`config.mk`:
```
export PLATFORM = ihp-sg13g2
export DESIGN_NAME = delay_line_sequencer
export DESIGN_NICKNAME = d
export VERILOG_FILES = /design/src/rtl/delay_line_sequencer.sv
export SDC_FILE = /design/constraint.sdc
export NUM_CORES = 1
export LEC_CHECK = 0
export BUFFER_PORTS_ARGS = -buffer_cell sg13g2_buf_2
export CAP_MARGIN = 25
export CORE_ASPECT_RATIO = 0.75
export CORE_MARGIN = 22
export CORE_UTILIZATION = 60
export DETAILED_ROUTE_END_ITERATION = 10
export GPL_TIMING_DRIVEN = 0
export PLACE_DENSITY = 0.85
export SYNTH_ARGS = -nofsm -noshare
export SYNTH_HDL_FRONTEND = slang
export SYNTH_SLANG_ARGS = --single-unit
```
`constraint.sdc`:
```
create_clock -name i_clk -period 5.5 [get_ports i_clk]
set_clock_uncertainty 0.15 [all_clocks]
set_input_delay 0.55 -clock i_clk [delete_from_list [all_inputs] [get_ports i_clk]]
set_output_delay 0.55 -clock i_clk [all_outputs]
set_load 0.01 [all_outputs]
```
`src/rtl/delay_line_sequencer.sv`:
```
// delay_line_sequencer: queues delay commands and drives the 32-tap delay line
// with a setup / trigger-pulse / hold sequence per command.
// Ports:
//   i_clk, i_rst         clock, asynchronous active-high reset
//   i_cmd_valid          command offered; accepted when o_cmd_ready is high
//   o_cmd_ready          command queue not full
//   i_cmd_delay          tap index N (0..31)
//   i_cmd_width          trigger high cycles (0 treated as 1)
//   i_cmd_invert         invert the generated tap pattern
//   i_flush              synchronous abort: empty queue, end active sequence
//   o_trigger            delay line trigger
//   o_data               delay line tap data pattern
//   o_busy               sequence active or queue non-empty
//   o_done               one-cycle pulse per completed sequence
//   o_fire_count         completed sequence count (wraps)
module delay_line_sequencer #(
    parameter int DEPTH   = 4,
    parameter int SETUP   = 2,
    parameter int HOLD    = 4,
    parameter int WIDTH_W = 8
) (
    input  logic               i_clk,
    input  logic               i_rst,
    input  logic               i_cmd_valid,
    output logic               o_cmd_ready,
    input  logic [4:0]         i_cmd_delay,
    input  logic [WIDTH_W-1:0] i_cmd_width,
    input  logic               i_cmd_invert,
    input  logic               i_flush,
    output logic               o_trigger,
    output logic [31:0]        o_data,
    output logic               o_busy,
    output logic               o_done,
    output logic [15:0]        o_fire_count
);
    localparam int AW = $clog2(DEPTH);

    typedef enum logic [2:0] {IDLE, LOAD, FIRE, GAP, DONE} state_t;

    state_t               r_state, w_state_n;
    logic [31:0]          r_cnt, w_cnt_n;
    logic [31:0]          r_data, w_data_n;
    logic [WIDTH_W-1:0]   r_width, w_width_n;
    logic [15:0]          r_fire_count;
    logic [WIDTH_W+5:0]   r_mem [DEPTH];
    logic [AW-1:0]        r_wp, r_rp;
    logic [AW:0]          r_count, w_count_n;
    logic                 r_ready;
    logic                 w_push, w_pop, w_inc;
    logic [4:0]           w_head_delay;
    logic [WIDTH_W-1:0]   w_head_width;
    logic                 w_head_inv;

    assign w_push = i_cmd_valid & r_ready & ~i_flush;
    assign {w_head_inv, w_head_width, w_head_delay} = r_mem[r_rp];
    assign w_count_n = i_flush ? '0 : r_count + (AW+1)'(w_push) - (AW+1)'(w_pop);

    always_comb begin
        w_state_n = r_state;
        w_cnt_n   = r_cnt;
        w_data_n  = r_data;
        w_width_n = r_width;
        w_pop     = 1'b0;
        w_inc     = 1'b0;
        if (i_flush)
            w_state_n = IDLE;
        else
            case (r_state)
                // DONE always lasts one cycle; its exit edge may already pop the
                // next command so back-to-back data updates on the edge after DONE
                IDLE, DONE: begin
                    w_state_n = IDLE;
                    if (|r_count) begin
                        w_pop     = 1'b1;
                        w_state_n = LOAD;
                        w_cnt_n   = SETUP - 1;
                        w_width_n = (w_head_width == '0) ? WIDTH_W'(1) : w_head_width;
                        w_data_n  = (32'hFFFF_FFFF << w_head_delay) ^ {32{w_head_inv}};
                    end
                end
                LOAD: begin
                    w_cnt_n = r_cnt - 1;
                    if (r_cnt == 0) begin
                        w_state_n = FIRE;
                        w_cnt_n   = 32'(r_width) - 1;
                    end
                end
                FIRE: begin
                    w_cnt_n = r_cnt - 1;
                    if (r_cnt == 0) begin
                        w_state_n = GAP;
                        w_cnt_n   = HOLD - 1;
                    end
                end
                GAP: begin
                    w_cnt_n = r_cnt - 1;
                    if (r_cnt == 0) begin
                        w_state_n = DONE;
                        w_inc     = 1'b1;
                    end
                end
                default: w_state_n = IDLE;
            endcase
    end

    always_ff @(posedge i_clk or posedge i_rst) begin
        if (i_rst) begin
            r_state      <= IDLE;
            r_cnt        <= '0;
            r_data       <= '0;
            r_width      <= '0;
            r_fire_count <= '0;
            r_wp         <= '0;
            r_rp         <= '0;
            r_count      <= '0;
            r_ready      <= 1'b1;
        end else begin
            r_state <= w_state_n;
            r_cnt   <= w_cnt_n;
            r_data  <= w_data_n;
            r_width <= w_width_n;
            r_count <= w_count_n;
            r_ready <= w_count_n != (AW+1)'(DEPTH);
            if (w_inc)
                r_fire_count <= r_fire_count + 16'd1;
            if (i_flush) begin
                r_wp <= '0;
                r_rp <= '0;
            end else begin
                if (w_push)
                    r_wp <= r_wp + 1'b1;
                if (w_pop)
                    r_rp <= r_rp + 1'b1;
            end
        end
    end

    always_ff @(posedge i_clk)
        if (w_push)
            r_mem[r_wp] <= {i_cmd_invert, i_cmd_width, i_cmd_delay};

    assign o_cmd_ready  = r_ready;
    assign o_trigger    = r_state == FIRE;
    assign o_done       = r_state == DONE;
    assign o_data       = r_data;
    assign o_busy       = (r_state != IDLE) | (|r_count);
    assign o_fire_count = r_fire_count;
endmodule

```
# Word-level counts from Yosys, hierarchy flattened
# Memory sizes are Yosys's and may differ from the RTL's.
# Index checks and enable logic that the tools add are counted.
[op_classes]
reduce_logical = 12
muxes = 24
eq_ne = 9
add_sub_neg = 7
bitwise_logic = 5
shifts = 1
[op_table]
columns = ["op", "n"]
rows = [
  ["$pmux 32 s4", 1],
  ["$mux 32", 3],
  ["$logic_not 32->1", 1],
  ["$shl 32x5->32 const A", 1],
  ["$sub 32x1->32 const B", 1],
  ["$xor 32x32->32", 1],
  ["$add 16x1->16 const B", 1],
  ["$mux 3", 5],
  ["$pmux 3 s4", 1],
  ["$mux 1", 9],
  ["$ne 3x3->1 const B", 3],
  ["$reduce_and 3->1", 3],
  ["$sub 8x1->9 const B", 1],
  ["$logic_not 8->1", 1],
  ["$mux 2", 4],
  ["$mux 8", 1],
  ["$eq 3x2->1 const B", 2],
  ["$add 2x1->2 const B", 2],
  ["$reduce_bool 2->1", 2],
  ["$reduce_bool 4->1", 1],
  ["$add 3x1->3", 1],
  ["$eq 3x1->1 const B", 1],
  ["$eq 3x3->1 const B", 1],
  ["$logic_not 3->1", 1],
  ["9 further kinds", 10],
]
[word_totals]
mem_count = 1
ram_bits = 56
regBits = 99
out_inout_bits = 52
[memory_table]
columns = ["memory", "depth", "width", "read_ports", "rd_clocked_by_memory_dff", "write_ports", "line_no", "text"]
rows = [
  ["r_mem", 4, 14, 1, 0, 1, "45", "logic [WIDTH_W+5:0] r_mem [DEPTH];"],
]

# Depth between registers and ports, before layout
# Gate-level depths: netlist (run 1).
[logic_depth]
word_depth = 7
depth_mapped = 10

# Worst setup path before layout (run 1)
# No wires, ideal clock.
[synth_path]
kind = "input -> register"
startpoint = "in i_flush"
endpoint = "mem r_mem[0][10] in the netlist's numbering"
path_slack_ps = 3707
stages = 4
t_required_ps = 5228
t_arrival_ps = 1521
path_cell_list = "buf_1 -> nor4_1 -> buf_1 -> mux2_1"
[synth_via]
elab_chain_cells = 4
[synth_lines]
columns = ["element", "line_no", "text"]
rows = [
  ["start: declaration", "29", "input logic i_flush,"],
  ["$not 1->1 (no source line)", "n/a", ""],
  ["$and 1x1->1", "54", "assign w_push = i_cmd_valid & r_ready & ~i_flush;"],
  ["$mux 1", "139", "if (w_push)"],
  ["$mux 1 (not written as such)", "140", "r_mem[r_wp] <= {i_cmd_invert, i_cmd_width, i_cmd_delay};"],
  ["end: declaration", "45", ""],
]
# Every way passes these cells.

# Worst setup path after layout (run 1)
[layout_path]
startpoint = "reg r_state[1]"
endpoint = "reg r_cnt[23]"
[layout_via]
elab_chain_cells = 4
word_cells_on_any_way = 10
cone_classes = "eq/ne: 5; mux: 1; reduce/logical: 4"
[layout_lines]
columns = ["element", "line_no", "text"]
rows = [
  ["start: declaration", "40", "state_t r_state, w_state_n;"],
  ["start signal: assignment", "118", "r_state <= w_state_n;"],
  ["$eq 3x3->1 / $logic_not 3->1 (equally long branches)", "68", "case (r_state)"],
  ["$reduce_or 2->1", "68", ""],
  ["$ne 2x2->1 (no source line) / $reduce_bool 4->1 (equally long branches)", "n/a", ""],
  ["$reduce_and 3->1 (no source line)", "n/a", ""],
  ["end signal: assignment", "119", "r_cnt <= w_cnt_n;"],
  ["end: declaration", "41", "logic [31:0] r_cnt, w_cnt_n;"],
]
# Parallel ways exist; a longest one is shown, timed or not.
# A chain may end at the register's enable or synchronous reset.

==> summary.md, run 1 <==
### Timing
* 3109 ps — crit path setup slack, layout
* 2391 ps — Period minus WS final
* 0.4182 GHz — maximum clock rate
* 0 — hold violation total from the final report
* false — RSZ-0062 raised after global routing
* 643.7 ps — worst slew pin tran
* 0 — setup violation total in the final timing report
* 0 ps — Sum Neg Setup Slack
* 43.47% — period utilisation layout
* 74.33% — remaining max-slew budget at the tightest pin
* 0 — final slew viol count
* 1 — pins over their fanout limit

### Finish
* 0 — number of inserted diodes
* 20.66% — synthesis-to-finish area growth
* 13.83% — share of layout cells above drive strength 1
* 907 — filler cell count
* 74.86% — final design utilization
* 977 — number of nets in the finished design
* 962 — post-route non-filler standard cell count

### Die
* 34 — Rows
* 39,030 sq um — full die area
* 62.04% — starting utilization of the core area
* 22,700 sq um — Core Box Area
* 220.9 microns — Die X-Extent
* 176.7 microns — Die H
* 70 — number of placed I/O pins
* 0 — Tap Count

### Synthesis
* 53.91% — share of the synthesized area in the top cell type
* sg13g2_dfrbpq_1 — library cell with the highest instance count after synthesis
* 53.91% — register area share after synthesis
* 155 — number of synthesized register bits
* 155 x sg13g2_dfrbpq_1, 79 x sg13g2_nand2_1, 70 x sg13g2_o21ai_1 — most frequent cells after synthesis
* sg13g2_dfrbpq_1 — prevailing post-synth register cell
* sg13g2_dfrbpq_1 54%, sg13g2_mux2_1 8.1%, sg13g2_o21ai_1 4.5% — synth top area cells
* 19.16 sq um — Post-Syn Area per Cell
* 1 — Syn. warnings
* 14,090 sq um — Post-Syn Area
* 35 — Distinct cells, synth
* 735 — instance count of the mapped netlist
* sg13g2_dfrbpq_1 — library cell with the largest summed area after synthesis

### GRT
* 17 — largest net degree at the start of global routing
* 0 — antenna violations before repair
* 0 — GRT overflow
* 9.262% — All-Layer GR Usage
* 42,160 microns — wire length of the first global-routing pass
* 6,231 — vias in the first global route

### Power and ir drop
* 5009 uV — worst IR drop on VDD
* 492.7 nW — Leak Pwr
* 277.2 nW/um^2 — power density over the cells

### Place
* 0.4996 — routability cong.
* 3146 ps — worst setup timing slack at the placement stage
* 908 — total placed cells including tap cells
* 68 — Buffers on Ports
* 19,640 microns — post-detailed-placement half-perimeter wirelength

### Outcome
* finished, violations left — result of the run
* fanout limit — failing checks

### Route
* 0 — Residual DRC
* 26,660 microns — post-detailed-routing wire length
* 4 — DRT Pass-1 Iters
* 430 — iteration-0 DRC count of the detailed router
* 27.71 microns — routed length per placed instance
* 6,006 — via count
* 0 — Antenna Violating Nets Remaining
* 6.243 — per-cell via count in the routed design

### Clock tree
* 30 ps — clock-pin slew on the worst setup and hold paths
* 155 — number of clock sinks seen by CTS
* 370 ps — clock network latency to the later pin of the worst-skew pair
* 5 — deepest level of the CTS H-tree
* 49 — number of buffers created by CTS
* 0 — Post-CTS Setup Bufs
* done — TritonCTS clock tree
* 3 — Longest Clk Path Bufs
* sg13g2_buf_8 — Root Driver
* 0 — number of gates resized after CTS
* 0 — hold bufs inserted after CTS

### Setup path
* 190 ps — Critical Path Max Stage Delay
* reg -> reg — crit path kind
* sg13g2_buf_1 — most common cell type on the critical path
* buf_2 -> buf_1 -> nor2_1 -> or2_1 -> buf_1 -> buf_1 -> a21oi_1 -> buf_2 -> buf_1 -> buf_1 -> buf_1 -> nand2_1 -> o21ai_1 — critical path, cell by cell
* 2470 ps — arrival time worst endpoint
* register — Worst Setup End Kind
* register — CP Launch Type
* 8 — count of buffer and inverter cells on the critical path
* 5580 ps — CP required
* 8 — crit-path max FO
* buffers and inverters — family with the most delay on the worst path
* sg13g2_buf_1 — critical path's slowest cell

### Worst hold path
* reg -> reg — class of the tightest hold or removal check

### Job
* 0 — Max Cap Violations

-- through the flow --
step	area (sq um)	power (mW)	hold slack, ps
final	17000	4.712	129.3
after CTS	17000	4.707	134.2
after detailed placement	15460	3.448	126.3
after global routing	17000	4.923	144.2
after global placement	15100	3.369	122.8
after floorplan	14480	3.049	120.0
-- area by class of cell --
cell class	count	area (sq um)	area share [%]
multi-input cells	506	5888	34.64
clock buffers	49	1504	8.850
plain buffers	57	509.8	3.000
repair buffers	118	979.8	5.765
flip-flops and latches	155	7593	44.68
tie cells	56	406.4	2.391
clock inverters	5	27.22	0.1601
inverters	16	87.09	0.5124
-- cells by family (layout without fill, tap and decap cells) --
family	after synthesis	in the layout	synth area share [%]
flip-flops	155	155	53.91
AND/OR/NAND/NOR	246	246	15.42
other	1	56	0.05153
buffers and inverters	73	245	4.238
AO/OA/AOI/OAI	123	123	8.293
XOR/XNOR	60	60	6.183
multiplexers	77	77	11.90
-- flip-flops by register name (all words and copies together) (netlist names) --
name / cells
o_cmd_ready: 1
o_fire_count: 16
r_count: 3
r_width: 8
r_state: 3
r_wp: 2
o_data: 32
r_cnt: 32
r_mem: 56
r_rp: 2
-- worst register-to-register path: cells and delay by family (launching register included) --
kind            cells  stage delay (ps)
simple gates        3              480
compound gates      2              270
buf+inv             8             1180
flops               1              180
-- placed cells by master (no fill, tap or decap) --
master           synthesis  final
sg13g2_a221oi_1          1      1
sg13g2_xor2_1           22     22
sg13g2_inv_1            16     21
sg13g2_xnor2_1          38     38
sg13g2_nor2_1           46     46
sg13g2_dfrbpq_1        155    155
sg13g2_mux2_1           63     63
sg13g2_nor4_2            2      2
sg13g2_and4_2            1      1
sg13g2_buf_4             2      2
sg13g2_nand3_1          22     22
sg13g2_buf_16            1     17
sg13g2_and3_1            6      6
sg13g2_o21ai_1          70     70
sg13g2_buf_8             2     35
sg13g2_and2_1           11     11
sg13g2_and4_1            4      4
sg13g2_nand2b_1         10     10
sg13g2_buf_2             6     74
sg13g2_nor3_1           18     18
sg13g2_nor4_1           12     12
sg13g2_nor3_2            1      1
sg13g2_mux4_1           14     14
sg13g2_a21o_1            7      7
sg13g2_tiehi             1     56
sg13g2_a22oi_1          12     12
sg13g2_nand3b_1          5      5
sg13g2_a21oi_1          33     33
sg13g2_buf_1            46     96
sg13g2_or2_1             6      6
sg13g2_or4_1             5      5
sg13g2_nand4_1           8      8
sg13g2_nand2_1          79     79
sg13g2_nor2_2            1      1
sg13g2_nor2b_1           9      9
-- metal layers --
metal   global-route usage, %  routed length (microns)  part of all wire [%]
Metal3                  15.24                    12300                    46
Metal2                  22.50                    13460                    50
Metal4                 0.1141                      895                   3.4
Metal5                      0                        0                     0
-- worst paths after layout --
check	end	cells after the start	slack, ps	startpoint
max	r_cnt[23]	13	3110	r_state[1]
min	o_fire_count[15]	1	130	o_fire_count[15]
max reg2reg	r_cnt[23]	13	3110	r_state[1]
min reg2reg	o_fire_count[15]	1	130	o_fire_count[15]
max in group asynchronous	r_cnt[10]	6	3950	i_rst
min in group asynchronous	r_width[5]	4	570	i_rst
-- power breakdown --
| part | internal [mW] | switching [mW] |
|---|---|---|
| Sequential | 2.02 | 0.143 |
| Combinational | 0.572 | 0.736 |
| Clock | 0.864 | 0.379 |
| Total | 3.45 | 1.26 |
(Power assumes the default switching activity.)
==> inputs of run 2 (changes only) <==
- CORE_UTILIZATION: 60 -> 59
- PLACE_DENSITY: 0.85 -> 0.84
- clock period: 5.5 -> 2.5 ns (I/O delays scaled with it)
==> summary.md, run 2 (synthesis results as in run 1) <==
### Route
* 0 — Antenna Violating Nets Remaining, unchanged
* 379 — iteration-0 DRC count of the detailed router, -12%
* 27,250 microns — post-detailed-routing wire length, +2.2%
* 6.315 — per-cell via count in the routed design, +1.1%
* 4 — DRT Pass-1 Iters, unchanged
* 6,176 — via count, +2.8%
* 0 — Residual DRC, unchanged
* 27.87 microns — routed length per placed instance, +0.55%

### Setup path
* register — CP Launch Type
* register — Worst Setup End Kind
* nor4_1 -> nand4_1 -> buf_4 -> nor4_1 -> nor2_2 -> buf_4 -> buf_1 -> a22oi_1 -> nand2_1 — critical path, cell by cell
* r_cnt[7] — launch point of the worst path
* 9 — length in cells of the worst reg-to-reg path, -4
* sg13g2_nor4_1 — critical path's slowest cell
* 170 ps — reg-to-reg slack, setup, -2940 ps
* 2590 ps — CP required, -2990 ps
* r_cnt[7] — r2r startpoint
* r_cnt[15] — worst r2r dst
* 2410 ps — arrival time worst endpoint, -60 ps
* reg -> reg — crit path kind
* r_cnt[15] — capture point of the worst path
* 8 — crit-path max FO, unchanged
* 410 ps — Critical Path Max Stage Delay, +220 ps

### Finish
* 13.70% — share of layout cells above drive strength 1, -0.12 points
* 56 — max FFs per register, unchanged
* 978 — post-route non-filler standard cell count, +1.7%
* r_mem — register with the most flip-flops
* 993 — number of nets in the finished design, +1.6%
* sg13g2_dfrbpq_1 — most common library cell in the layout ignoring fill and taps
* 0 — number of inserted diodes, unchanged
* 22.40% — synthesis-to-finish area growth
* 155 x sg13g2_dfrbpq_1, 97 x sg13g2_buf_1, 79 x sg13g2_nand2_1 — commonest cells after routing, fill and taps aside

### Die
* 222.4 microns — Die X-Extent, +0.67%
* 177.8 microns — Die H, +0.63%
* 23,560 sq um — Core Box Area, +3.8%
* 35 — Rows, +2.9%
* 70 — number of placed I/O pins, unchanged
* 39,550 sq um — full die area, +1.3%
* 0 — Tap Count, unchanged
* 59.78% — starting utilization of the core area, -2.3 points

### Timing
* 0 — setup violation total in the final timing report, unchanged
* 0.4294 GHz — maximum clock rate, +2.7%
* 93.14% — period utilisation layout, +50 points
* 0 — hold violation total from the final report, unchanged
* false — RSZ-0062 raised after global routing
* 122.3 ps — hold slack final, -6.943 ps
* 705.4 ps — worst slew pin tran, +61.73 ps
* 71.87% — remaining max-slew budget at the tightest pin, -2.5 points
* 0 — final slew viol count, unchanged
* 2329 ps — Period minus WS final, -62.37 ps
* 1 — pins over their fanout limit, unchanged

### Power and ir drop
* 45.7% — Flop pwr share, about the same
* 26.87% — switching portion of total power, +0.16 points
* 529.4 nW — Leak Pwr, +7.5%
* 28.0% — Comb power frac, +0.2 points
* 7.610 mW — cell internal pwr, +120%
* 603.6 nW/um^2 — power density over the cells, +120%
* 2.796 mW — net switching power of the design, +120%
* 8697 uV — worst IR drop on VDD, +74%
* 26.3% — share of power burned in the clock network, about the same

### Place
* 68 — Buffers on Ports, unchanged
* 0.4871 — routability cong., -2.5%
* 910 — total placed cells including tap cells, +0.22%
* 19,750 microns — post-detailed-placement half-perimeter wirelength, +0.61%

### GRT
* 0 — GRT overflow, unchanged
* 43,190 microns — wire length of the first global-routing pass, +2.4%
* 0 — antenna violations before repair, unchanged
* 9.422% — All-Layer GR Usage, +0.16 points
* 6,329 — vias in the first global route, +1.6%
* 17 — largest net degree at the start of global routing, unchanged

### Clock tree
* sg13g2_buf_8 — Root Driver
* 155 — number of clock sinks seen by CTS, unchanged
* 370 ps — clock network latency to the later pin of the worst-skew pair, about the same
* 49 — number of buffers created by CTS, unchanged
* 20 ps — clock-pin slew on the worst setup and hold paths, about the same
* done — TritonCTS clock tree
* 5 — deepest level of the CTS H-tree, unchanged
* 3 — Longest Clk Path Bufs, unchanged

### Worst hold path
* 4 — Worst Hold Path Cells, +3
* in -> reg — class of the tightest hold or removal check

### Outcome
* fanout limit — failing checks
* finished, violations left — result of the run

### Job
* 0 — Max Cap Violations, unchanged

run 2: routing by layer:
layer   wire length (microns)  up-vias  GRT usage, %  share of wire [%]
Metal5                     14        -             0              0.051
Metal4                   1059        4       0.04544                3.9
Metal3                  12250      204         15.40                 45
Metal2                  13930     2838         23.10                 51
Metal1                      -     3130             -                  -
run 2: what timing repair did:
action,4_1_cts,5_1_grt
hold buffers,14,0
setup buffers,0,0
resized for setup,0,1
hold endpoints to repair,56,0
setup endpoints to repair,0,3
run 2: layout make-up:
type                    instances  area (sq um)
plain buffers                  57         509.8
clock buffers                  49          1504
clock inverters                 5         27.22
fillers                       984          6320
inverters                      16         87.09
multi-input cells             506          5888
flip-flops and latches        155          7593
tie cells                      56         406.4
repair buffers                134          1225
run 2: worst max-delay path: cells and delay by family (launching register included):
| kind | cells | cell delay (ps) |
|---|---|---|
| and+or+nand+nor | 5 | 1290 |
| buffers and inverters | 3 | 440 |
| DFF | 1 | 210 |
| AOI/OAI and AO/OA | 1 | 110 |
run 2: power groups by stage:
stage                     clock network [mW]  logic, mW  registers (mW)
after global placement                     0       2.66            4.76
after global routing                    2.86       3.20            4.81
final                                   2.73       2.92            4.75
after CTS                               2.75       2.89            4.76
after detailed placement                   0       2.84            4.77
after floorplan                            0       1.97            4.74
run 2: how the worst min path moves through the flow:
stage | from | to
final | i_cmd_valid | r_wp[0]
after global routing | i_cmd_valid | r_wp[0]
after CTS | i_cmd_valid | r_wp[0]
after detailed placement | o_fire_count[15] | o_fire_count[15]
after global placement | o_data[10] | o_data[10]
after floorplan | r_cnt[31] | r_cnt[31]
run 2: metrics by stage:
stage          cell area [sq um]  utilization (%)  total power, mW  setup TNS (ps)  setup WS, ps
6_report                   17240            73.18            10.41               0         171.4
5_1_grt                    17240            73.18            10.87               0         23.58
4_1_cts                    17240            73.17            10.40               0         185.2
3_5_place_dp               15480            65.70            7.612               0         215.0
3_3_place_gp               15100            64.10            7.416          -44710        -491.5
2_1_floorplan              14480                -            6.707               0         187.1
